--- src/rtl/logic_clock_domain_crossing_read_arbiter.sv ---
// Packet-level round-robin arbiter that merges the read sides of several
// CDC FIFOs onto one AXI4-Stream sink, tagging each beat with its source
// channel on tx_tid.

// Per-channel slice: decodes the grant, gates this channel's ready and
// masks its payload so the top can OR-reduce the selected beat.
module logic_clock_domain_crossing_read_arbiter_lane #(
  parameter int IDX        = 0,
  parameter int DATA_WIDTH = 8,
  parameter int ID_WIDTH   = 2
) (
  input  logic [ID_WIDTH-1:0]   grant,
  input  logic                  open,
  input  logic                  valid,
  input  logic                  last,
  input  logic [DATA_WIDTH-1:0] data,
  output logic                  ready,
  output logic                  sel_valid,
  output logic                  sel_last,
  output logic [DATA_WIDTH-1:0] sel_data
);
  logic hit;

  assign hit       = (grant == ID_WIDTH'(IDX));
  assign ready     = hit & open;
  assign sel_valid = hit & valid;
  assign sel_last  = hit & last;
  assign sel_data  = hit ? data : '0;
endmodule

module logic_clock_domain_crossing_read_arbiter #(
  parameter int CHANNELS   = 4,
  parameter int DATA_WIDTH = 8,
  parameter int ID_WIDTH   = (CHANNELS > 1) ? $clog2(CHANNELS) : 1
) (
  input  logic                           aclk,
  input  logic                           areset_n,
  input  logic [CHANNELS-1:0]            rx_tvalid,
  input  logic [CHANNELS-1:0]            rx_tlast,
  input  logic [CHANNELS*DATA_WIDTH-1:0] rx_tdata,
  output logic [CHANNELS-1:0]            rx_tready,
  output logic                           tx_tvalid,
  output logic                           tx_tlast,
  output logic [DATA_WIDTH-1:0]          tx_tdata,
  output logic [ID_WIDTH-1:0]            tx_tid,
  input  logic                           tx_tready
);
  generate
    if (CHANNELS < 1)   begin : g_drc_ch $error("CHANNELS must be >= 1");   end
    if (DATA_WIDTH < 1) begin : g_drc_dw $error("DATA_WIDTH must be >= 1"); end
  endgenerate

  // Reset value of last_grant makes channel 0 the first winner.
  localparam logic [ID_WIDTH-1:0] LAST_CH = ID_WIDTH'(CHANNELS - 1);

  typedef enum logic {FSM_IDLE = 1'b0, FSM_LOCKED = 1'b1} fsm_state_t;

  fsm_state_t                          fsm_state, fsm_next;
  logic [ID_WIDTH-1:0]                 grant, grant_next, last_grant, last_grant_next;
  logic [ID_WIDTH-1:0]                 rr_pick, pick_hi, pick_lo;
  logic                                found_hi;
  logic                                load, open, transfer;
  logic [CHANNELS-1:0]                 lane_valid, lane_last;
  logic [CHANNELS-1:0][DATA_WIDTH-1:0] lane_data;
  logic                                sel_valid, sel_last;
  logic [DATA_WIDTH-1:0]               sel_data;

  // Output register accepts a new beat when empty or being drained.
  assign load     = !tx_tvalid || tx_tready;
  assign open     = (fsm_state == FSM_LOCKED) && load;
  assign transfer = open && sel_valid;

  generate
    for (genvar i = 0; i < CHANNELS; i++) begin : g_lane
      logic_clock_domain_crossing_read_arbiter_lane #(
        .IDX(i), .DATA_WIDTH(DATA_WIDTH), .ID_WIDTH(ID_WIDTH)
      ) u_lane (
        .grant     (grant),
        .open      (open),
        .valid     (rx_tvalid[i]),
        .last      (rx_tlast[i]),
        .data      (rx_tdata[i*DATA_WIDTH +: DATA_WIDTH]),
        .ready     (rx_tready[i]),
        .sel_valid (lane_valid[i]),
        .sel_last  (lane_last[i]),
        .sel_data  (lane_data[i])
      );
    end
  endgenerate

  // Only the granted lane is non-zero, so OR-reduction acts as the mux.
  always_comb begin
    sel_valid = 1'b0;
    sel_last  = 1'b0;
    sel_data  = '0;
    for (int i = 0; i < CHANNELS; i++) begin
      sel_valid |= lane_valid[i];
      sel_last  |= lane_last[i];
      sel_data  |= lane_data[i];
    end
  end

  // Round-robin: lowest requester above last_grant, else lowest overall.
  // Descending scan so the final write is the lowest matching index.
  always_comb begin
    pick_hi  = '0;
    pick_lo  = '0;
    found_hi = 1'b0;
    for (int i = CHANNELS - 1; i >= 0; i--) begin
      if (rx_tvalid[i]) begin
        if (ID_WIDTH'(i) > last_grant) begin
          pick_hi  = ID_WIDTH'(i);
          found_hi = 1'b1;
        end else begin
          pick_lo = ID_WIDTH'(i);
        end
      end
    end
    rr_pick = found_hi ? pick_hi : pick_lo;
  end

  // Next-state: arbitrate in IDLE, hold the grant until tlast is accepted.
  always_comb begin
    fsm_next        = fsm_state;
    grant_next      = grant;
    last_grant_next = last_grant;
    case (fsm_state)
      FSM_IDLE: begin
        if (|rx_tvalid) begin
          grant_next = rr_pick;
          fsm_next   = FSM_LOCKED;
        end
      end
      FSM_LOCKED: begin
        if (transfer && sel_last) begin
          last_grant_next = grant;
          fsm_next        = FSM_IDLE;
        end
      end
      default: fsm_next = FSM_IDLE;
    endcase
  end

  // Arbiter state registers.
  always_ff @(posedge aclk or negedge areset_n) begin
    if (!areset_n) begin
      fsm_state  <= FSM_IDLE;
      grant      <= '0;
      last_grant <= LAST_CH;
    end else begin
      fsm_state  <= fsm_next;
      grant      <= grant_next;
      last_grant <= last_grant_next;
    end
  end

  // Output stage control: holds everything while the sink stalls.
  always_ff @(posedge aclk or negedge areset_n) begin
    if (!areset_n) begin
      tx_tvalid <= 1'b0;
      tx_tlast  <= 1'b0;
      tx_tid    <= '0;
    end else if (load) begin
      tx_tvalid <= transfer;
      if (transfer) begin
        tx_tlast <= sel_last;
        tx_tid   <= grant;
      end
    end
  end

  // Output data path, left unreset since tx_tvalid qualifies it.
  always_ff @(posedge aclk) begin
    if (load && transfer) tx_tdata <= sel_data;
  end

`ifdef OVL_ASSERT_ON
  a_ready_onehot: assert property (@(posedge aclk) disable iff (!areset_n)
    $onehot0(rx_tready));
  a_tx_stable: assert property (@(posedge aclk) disable iff (!areset_n)
    (tx_tvalid && !tx_tready) |=> $stable({tx_tdata, tx_tlast, tx_tid}));
`endif
endmodule

--- config.mk ---
export PLATFORM = ihp-sg13g2
export DESIGN_NAME = logic_clock_domain_crossing_read_arbiter
export DESIGN_NICKNAME = d
export VERILOG_FILES = /design/src/rtl/logic_clock_domain_crossing_read_arbiter.sv
export SDC_FILE = /design/constraint.sdc
export NUM_CORES = 1
export LEC_CHECK = 0
export ABC_AREA = 0
export BUFFER_PORTS_ARGS = -buffer_cell sg13g2_buf_2
export CAP_MARGIN = 25
export CELL_PAD_IN_SITES_DETAIL_PLACEMENT = 1
export CELL_PAD_IN_SITES_GLOBAL_PLACEMENT = 2
export CORE_MARGIN = 24
export CORE_UTILIZATION = 32
export CTS_CLUSTER_SIZE = 6
export DETAILED_ROUTE_END_ITERATION = 12
export PLACE_DENSITY_LB_ADDON = 0.1
export SLEW_MARGIN = 25
export SYNTH_ARGS = -nofsm -noshare
export SYNTH_HDL_FRONTEND = slang
export SYNTH_SLANG_ARGS = --single-unit
--- constraint.sdc ---
create_clock -name aclk -period 2.1 [get_ports aclk]
set_clock_uncertainty 0.05 [all_clocks]
set_input_delay 0 -clock aclk [delete_from_list [all_inputs] [get_ports aclk]]
set_output_delay 0 -clock aclk [all_outputs]
set_load 0.02 [all_outputs]
==> results of run 1 <==
[synthesized netlist by cell type]
cell      count  area share, %
and2_1        2           0.97
nand2b_2      1           0.77
buf_1         6            2.3
a21o_1        3            2.0
a21oi_1       3            1.4
mux4_1       10             20
nor2b_1       1           0.48
buf_8         1            1.3
and3_1        1           0.68
nand2b_1      2           0.97
tiehi         1           0.39
dfrbpq_1     17             44
buf_4         3            2.3
or2_1         1           0.48
nor3_1        2           0.97
a221oi_1      1           0.77
inv_1         2           0.58
o21ai_1       4            1.9
nand2_1       7            2.7
mux2_1       11             11
nand3_1       2           0.97
nor2_1        7            2.7
[flip-flops by register name, indices dropped and copies added, names as in the netlist]
signal / cells
tx_tdata: 8
grant: 2
last_grant: 2
tx_tid: 2
fsm_state: 1
tx_tlast: 1
tx_tvalid: 1
[cells by family after synthesis]
| family | count (synthesis) |
|---|---|
| AND/OR/NAND/NOR | 26 |
| multiplexers | 21 |
| flip-flops | 17 |
| buffers and inverters | 12 |
| AO/OA/AOI/OAI | 11 |
| other | 1 |
[stage by stage]
stage          setup WS (ps)  hold WS [ps]  instance area, sq um
4_1_cts                  665          13.9                  2520
2_1_floorplan           1040          47.0                  1930
3_3_place_gp             749           144                  2380
5_1_grt                  602          32.3                  2520
3_5_place_dp             700           152                  2380
6_report                 699          21.2                  2520
[routing by layer]
layer	global-route usage, %	routed length, microns	vias up
Metal5	0	0	-
Metal4	0	0	0
Metal1	-	-	470
Metal3	6.84	2100	0
Metal2	10.8	2750	382
[report_power, final]
group | internal [mW] | switching, mW | total [mW]
clock network | 0.0918 | 0.0855 | 0.177
registers | 0.667 | 0.0841 | 0.752
logic | 0.433 | 0.325 | 0.758
[worst max-delay path: cells and delay by family (launching register included)]
| kind | cells | cell delay (ps) |
|---|---|---|
| muxes | 2 | 390 |
| DFF | 1 | 310 |
| and+or+nand+nor | 1 | 270 |
| buffers and inverters | 1 | 250 |
[what timing repair did]
item	4_1_cts	5_1_grt
resized for setup	0	0
hold buffers	3	0
endpoints found under the hold margin	5	0
[area by class of cell]
cell class,count,area (sq um),area share [%]
Clock inverter,3,16.3,0.648
Tie cell,8,58.1,2.31
Inverter,2,10.9,0.432
Timing Repair Buffer,66,611,24.3
Multi-Input combinational cell,58,916,36.4
Clock buffer,5,72.6,2.88
Sequential cell,17,833,33.1
[worst min path at each step]
| stage | endpoint | start | slack, ps | depth (start not counted) |
|---|---|---|---|---|
| 3_3_place_gp | tx_tid[0] | areset_n | 140 | 1 |
| 4_1_cts | tx_tid[1] | rx_tvalid[2] | 10 | 3 |
| 3_5_place_dp | grant[0] | areset_n | 150 | 1 |
| 5_1_grt | tx_tid[1] | rx_tvalid[2] | 30 | 3 |
| 6_report | tx_tid[1] | rx_tvalid[2] | 20 | 3 |
| 2_1_floorplan | fsm_state | areset_n | 50 | 0 |
==> flow_summary.toml, run 1 <==
[status]
status = "complete, no violations"

[critical_path]
startpoint = "grant[0]"
arrival_ps = 1420
cp_max_fo = 8
critical_path.slowest_cell = "dfrbpq_1"
r2r_cells = 4
critical_path_class = "register to register"
cp_data_required_time_ps = 2120
max_stage_delay_ps = 310
r2r_end = "tx_tdata[5]"
crit_path_end_kind = "register"
rrSetupSlack_ps = 700
regToRegStartpoint = "grant[0]"
critPathCapture = "tx_tdata[5]"
cp-start-kind = "register"
cp_cell_sequence = "mux4_1 -> nand3_1 -> buf_1 -> mux2_1"

[finish]
antenna_cells = 0
final_util_pct = 45.9
final_common_cell = "buf_2"
final_nets = 201
fillers = 374
area_growth_pct = 34.1
drive_gt1_share_pct = 40.3
fin_cells = 159
layout_common_cells = "58 x buf_2, 17 x dfrbpq_1, 11 x mux2_1, 10 x mux4_1, 8 x tiehi"

[sta]
tns_ps = 0
rsz0062_at_grt = "no"
setup_violations = 0
max_freq_mhz = 714
drv_fanout = 0
period_needed_ps = 1400
hold_viol_final = 0
slew_viol_final = 0
slew_headroom_pct = 87.8
timing.final.crit_share_pct = 66.7
tightest_slew_ps = 306

[placed_design]
place.gp.congestion = 0.565
portBuffers = 58
dp_hpwl_microns = 4130
dpl.cell_count = 148

[yosys]
synth-compound-area-share_pct = 6.18
synth_area_sq_um = 1880
avgSynthCellArea_sq_um = 21.3
yosysWarnings = 1
synth_cell_types = 22
synth_cells = 88
synth_mux_area_share_pct = 30.9
synth_comb_area_leader = "multiplexers"
synth_xor_area_share_pct = 0
seq_area_frac_synth_pct = 44.3
synth_seq_cells = 17
synth_simple_gate_area_share_pct = 11.7

[power_and_ir_drop]
p_leak_nw = 189
finalPower_mw = 1.69
p_per_area_nw_per_um2 = 670
ir_worst_vdd_mv = 3.81

[job]
max_cap_violations = 0

[clocking]
cts_inserted_buffers = 5
clk_path_buf_depth = 2
cts_setup_buffers = 0
root_buffer = "buf_4"
clk_latency_ps = 190
clk_pin_slew_ps = 40
htreeDepth = 2
cts_tree = "done"
cts_sinks = 17

[detailed_routing]
via_per_inst = 5.36
routedWlPerCell_microns = 30.5
wl_microns = 4850
drc_errors = 0
drtIter0Drc = 55
dr.pass1.iters = 2
antenna_left = 0
num_vias = 852

[floorplanning]
rows = 19
fp.dieH_microns = 125
dieWidth_microns = 125
core_area_sq_um = 5480
nWellTaps = 0
ios = 59
fp.dieArea_sq_um = 15500
start_util_pct = 34.3

[global_routing]
grt-ovfl-total = 0
grt_max_degree = 9
gr-usage-all-layers_pct = 4.29
antenna_found_initial = 0
first_global_vias = 975
grt_pass1_wl_microns = 7040

[hold_path]
hold_path.class = "input port to register"
Note: power is estimated with default switching activity, not from simulation.
==> run 2: changes to the inputs <==
Settings changed: CORE_UTILIZATION 32 to 27.
Clock period 2.1 ns to 1.21 ns, I/O delays scaled along.
==> run 2 against run 1 <==
Register-to-register slack got worse by 510 ps. Sequential power increased by 73%. Clock power rose by 68%. Total power is 76% higher. Via count stayed put. Largest cell class unchanged. Largest power group unchanged.
==> flow_summary.toml, run 2 (same netlist as run 1, synthesis figures left out) <==
[critical_path]
max_stage_delay_ps = 360
cp_max_fo = 8
rrSetupSlack_ps = 190
crit_path_end_kind = "register"
cp-start-kind = "input port"
startpoint = "rx_tvalid[0]"
regToRegStartpoint = "grant[0]"
arrival_ps = 1040
r2r_cells = 4
r2r_end = "tx_tdata[4]"
critical_path_class = "input port to register"
cp_data_required_time_ps = 1230
critical_path.slowest_cell = "dlygate4sd3_1"
cp_cell_sequence = "dlygate4sd3_1 -> buf_2 -> mux4_1 -> nand3_1 -> buf_2 -> mux2_1"
path_common_cell = "buf_2"

[finish]
final_nets = 202
largest_reg_flops = 8
layout_common_cells = "60 x buf_2, 16 x dfrbpq_1, 11 x mux2_1, 10 x mux4_1, 8 x tiehi"
top_register = "tx_tdata"
fillers = 470
antenna_cells = 0
final_common_cell = "buf_2"
area_growth_pct = 35.6
seqCellArea_sq_um = 835
multi_input_area_sq_um = 916
fin_cells = 160
drive_gt1_share_pct = 43.1

[sta]
drv_fanout = 0
slew_viol_final = 0
max_freq_mhz = 979
timing.final.crit_share_pct = 84.5
tns_ps = 0
period_needed_ps = 1020
hold_viol_final = 0
tightest_slew_ps = 234
rsz0062_at_grt = "no"
slew_headroom_pct = 90.7
setup_violations = 0

[floorplanning]
dieWidth_microns = 131
core_area_sq_um = 6590
start_util_pct = 28.5
fp.dieH_microns = 131
rows = 21
ios = 59
fp.dieArea_sq_um = 17300
nWellTaps = 0

[detailed_routing]
drtIter0Drc = 10
drc_errors = 0
wl_microns = 4970
routedWlPerCell_microns = 31.1
via_per_inst = 5.33
wl_metal4_microns = 0
antenna_left = 0
dr.pass1.iters = 3
num_vias = 852
wl_metal2_microns = 2460
wl_metal3_microns = 2510

[clocking]
clk_pin_slew_ps = 40
cts_inserted_buffers = 5
root_buffer = "buf_4"
cts_sinks = 17
cts_setup_buffers = 0
cts_tree = "done"
clk_latency_ps = 190
htreeDepth = 2
clk_path_buf_depth = 2

[power_and_ir_drop]
p_per_area_nw_per_um2 = 1170
intPower_mw = 2.12
seqPwrFrac_pct = 43.7
power_switching_mw = 0.853
p_leak_nw = 254
clkPwrFrac_pct = 10.0
netSwitchingFraction_pct = 28.7
ir_worst_vdd_mv = 11.2
p_comb_share_pct = 46.4

[placed_design]
dpl.cell_count = 150
dp_hpwl_microns = 4230
portBuffers = 58
place.gp.congestion = 0.529

[status]
status = "complete, no violations"

[hold_path]
hold_path.class = "input port to register"
holdPathEnd = "tx_tvalid"
hold_depth = 3
hold_start = "tx_tready"

[global_routing]
grt-ovfl-total = 0
grt_max_degree = 9
antenna_found_initial = 0
first_global_vias = 1061
gr-usage-all-layers_pct = 4.14
grt_pass1_wl_microns = 7610

[job]
max_cap_violations = 0
run 2: per-stage QoR:
step | setup WS, ps | utilization, % | hold slack (ps) | total power [mW] | area, sq um
final | 188 | 38.6 | 11.8 | 2.97 | 2550
after global routing | 102 | 38.6 | 15.2 | 3.18 | 2550
after CTS | 41.6 | 38.5 | 5.83 | 3.02 | 2540
after detailed placement | 126 | 36.7 | 117 | 2.71 | 2420
after global placement | 160 | 36.7 | 116 | 2.69 | 2420
after floorplan | 152 | - | 47.0 | 2.33 | 1930
run 2: layout make-up:
cell class | count | share of cell area [%]
multi-input cells | 58 | 36.0
inverters | 2 | 0.428
clock inverters | 3 | 0.641
flip-flops and latches | 17 | 32.8
clock buffers | 5 | 2.85
repair buffers | 67 | 25.0
tie cells | 8 | 2.28
run 2: power by group through the flow:
stage / combinational (mW) / sequential [mW] / clock, mW
floorplan: 0.969 / 1.36 / 0
global placement: 1.39 / 1.30 / 0
detailed placement: 1.40 / 1.31 / 0
CTS: 1.41 / 1.30 / 0.307
global route: 1.51 / 1.33 / 0.341
finish: 1.38 / 1.30 / 0.297
run 2: how the worst max path moves through the flow:
| stage | end | slack (ps) | depth (start not counted) |
|---|---|---|---|
| floorplan | tx_tdata[1] | 150 | 6 |
| global placement | tx_tdata[5] | 160 | 4 |
| detailed placement | tx_tdata[6] | 130 | 4 |
| CTS | rx_tready[2] | 40 | 4 |
| global route | rx_tready[2] | 100 | 4 |
| finish | tx_tdata[4] | 190 | 6 |
run 2: repair_timing:
action                                 in CTS  in global routing
gates resized for setup                     0                  2
setup endpoints to repair                   0                  2
hold buffers                                2                  0
endpoints found under the hold margin       2                  0
run 2: critical path: cells and delay by family:
family	cells	cell delay [ps]
buf+inv	3	610
mux	2	370
simple gates	1	70
run 2: routing by layer:
metal / up-vias / track usage (%) / share of wire [%]
Metal1: 474 / - / -
Metal2: 378 / 9.14 / 50
Metal3: 0 / 7.57 / 50
Metal4: 0 / 0 / 0
Metal5: - / 0 / 0
==> run 3: changes to the inputs <==
Settings changed: CORE_UTILIZATION 27 to 30.
Clock period 1.21 ns to 1 ns, I/O delays scaled along.
==> run 3 against run 2 <==
The run now ends with setup timing unresolved. Register-to-register slack worse by 200 ps. Cell count rose by 3.8%. Wire length down 0.44%. Sequential power grew 19%. Highest routed layer is now Metal4. Via count up 4.2%. Global-route usage rose by 0.15 points. Combinational power increased by 30%. Clock power rose by 21%. Sequential share of layout area shrank 0.93 points. Clock-buffer cell count unchanged. Non-clock buffer count up 6. Hold slack better by 24 ps.
==> flow_summary.toml, run 3 (same netlist as run 1, synthesis figures left out) <==
[placed_design]
dp_hpwl_microns = 4180
dp_slack_ps = -34.7
portBuffers = 58
placed_cell_area_sq_um = 2440
place.gp.congestion = 0.555

[finish]
area_growth_pct = 39.5
multi_input_area_sq_um = 916
largest_reg_flops = 8
post-route-cell-area_sq_um = 2620
antenna_cells = 0
top_register = "tx_tdata"
drive_gt1_share_pct = 44.0
fillers = 433
final_nets = 208
layout_common_cells = "62 x buf_2, 16 x dfrbpq_1, 11 x mux2_1, 10 x mux4_1, 8 x tiehi"
final_util_pct = 44.0
seqCellArea_sq_um = 835
final_common_cell = "buf_2"

[clocking]
clk_pin_slew_ps = 40
root_buffer = "buf_4"
clk_path_buf_depth = 2
clk_latency_ps = 180
cts_inserted_buffers = 5
cts_tree = "done"
cts_sinks = 17
htreeDepth = 2

[floorplanning]
fp.dieArea_sq_um = 16200
fp.dieH_microns = 127
ios = 59
dieWidth_microns = 127
rows = 20
core_area_sq_um = 5950
start_util_pct = 31.6
nWellTaps = 0

[critical_path]
r2r_cells = 5
cp-start-kind = "register"
r2r_end = "tx_tdata[4]"
regToRegStartpoint = "grant[0]"
cp_max_fo = 8
critical_path_class = "register to register"
rrSetupSlack_ps = -7
arrival_ps = 1030
cp_data_required_time_ps = 1020
crit_path_end_kind = "register"

[detailed_routing]
drtIter0Drc = 17
dr.pass1.iters = 4
via_per_inst = 5.35
drc_errors = 0
wl_microns = 4950
antenna_left = 0
routedWlPerCell_microns = 29.8
num_vias = 888

[sta]
worst_slack_ps = -6.94
drv_fanout = 0
max_freq_mhz = 993
tns_ps = -16.4
slew_headroom_pct = 92.0
tightest_slew_ps = 201
slew_viol_final = 0
period_needed_ps = 1010
hold_viol_final = 0
timing.final.crit_share_pct = 101
setup_violations = 3
rsz0062_at_grt = "yes"

[status]
status = "finished with violations"
violations = "setup timing"

[hold_path]
hold_path.class = "input port to register"
hold_depth = 3
hold_start = "rx_tvalid[2]"
holdPathEnd = "tx_tid[1]"

[power_and_ir_drop]
netSwitchingFraction_pct = 28.2
clkPwrFrac_pct = 9.7
seqPwrFrac_pct = 41.8
ir_worst_vdd_mv = 8.19
finalPower_mw = 3.70
p_per_area_nw_per_um2 = 1410
intPower_mw = 2.66
p_leak_nw = 207
power_switching_mw = 1.05
p_comb_share_pct = 48.5

[job]
max_cap_violations = 0

[global_routing]
first_global_vias = 1047
grt_max_degree = 9
grt_pass1_wl_microns = 7200
grt-ovfl-total = 0
gr-usage-all-layers_pct = 4.29
antenna_found_initial = 0
-- run 3: changes by cell type in the layout (fill, tap and decap cells not counted) --
cell / change
inv_2: +1
inv_1: -1
buf_2: +2
buf_8: +2
buf_4: -1
buf_1: +3
-- run 3: power groups by stage --
stage | Clock [mW] | Combinational [mW] | Sequential [mW]
2_1_floorplan | 0 | 1.20 | 1.65
3_3_place_gp | 0 | 1.73 | 1.56
3_5_place_dp | 0 | 1.73 | 1.56
4_1_cts | 0.374 | 1.75 | 1.56
5_1_grt | 0.408 | 1.94 | 1.59
6_report | 0.359 | 1.80 | 1.55
-- run 3: what timing repair did --
action	CTS	global route
pin swaps	0	2
endpoints found under the setup margin	6	16
endpoints found under the hold margin	3	0
gates resized for setup	3	5
setup buffers	1	2
hold buffers	2	0
-- run 3: how the worst max path moves through the flow --
stage	start	to	slack (ps)
2_1_floorplan	grant[0]	last_grant[1]	-40
3_3_place_gp	grant[0]	last_grant[1]	-10
3_5_place_dp	grant[0]	last_grant[0]	-30
4_1_cts	grant[0]	last_grant[0]	-20
5_1_grt	grant[0]	tx_tdata[4]	-70
6_report	grant[0]	tx_tdata[4]	-7
-- run 3: routing by layer --
layer   global-route usage [%]  wire length, microns  vias up
Metal2                    9.76                  2490      399
Metal5                       0                     0        -
Metal3                    7.61                  2440        4
Metal1                       -                     -      485
Metal4                       0                    12        0
-- run 3: area by class of cell --
type / instances / area share, %
Clock inverter: 3 / 0.623
Tie cell: 8 / 2.22
Multi-Input combinational cell: 58 / 35.0
Inverter: 2 / 0.485
Clock buffer: 5 / 2.77
Timing Repair Buffer: 73 / 27.1
Sequential cell: 17 / 31.9
-- run 3: worst max-delay path: stages (launching register included) --
cell	delay, ps
dfrbpq_2	200
mux4_1	190
nand3_1	120
buf_1	120
buf_8	90
mux2_1	130
-- run 3: stage by stage --
stage / hold WS (ps) / std cells
global route: 56.5 / 166
CTS: 35.4 / 164
detailed placement: 140 / 153
floorplan: 47.0 / 95
global placement: 139 / 153
finish: 36.2 / 166
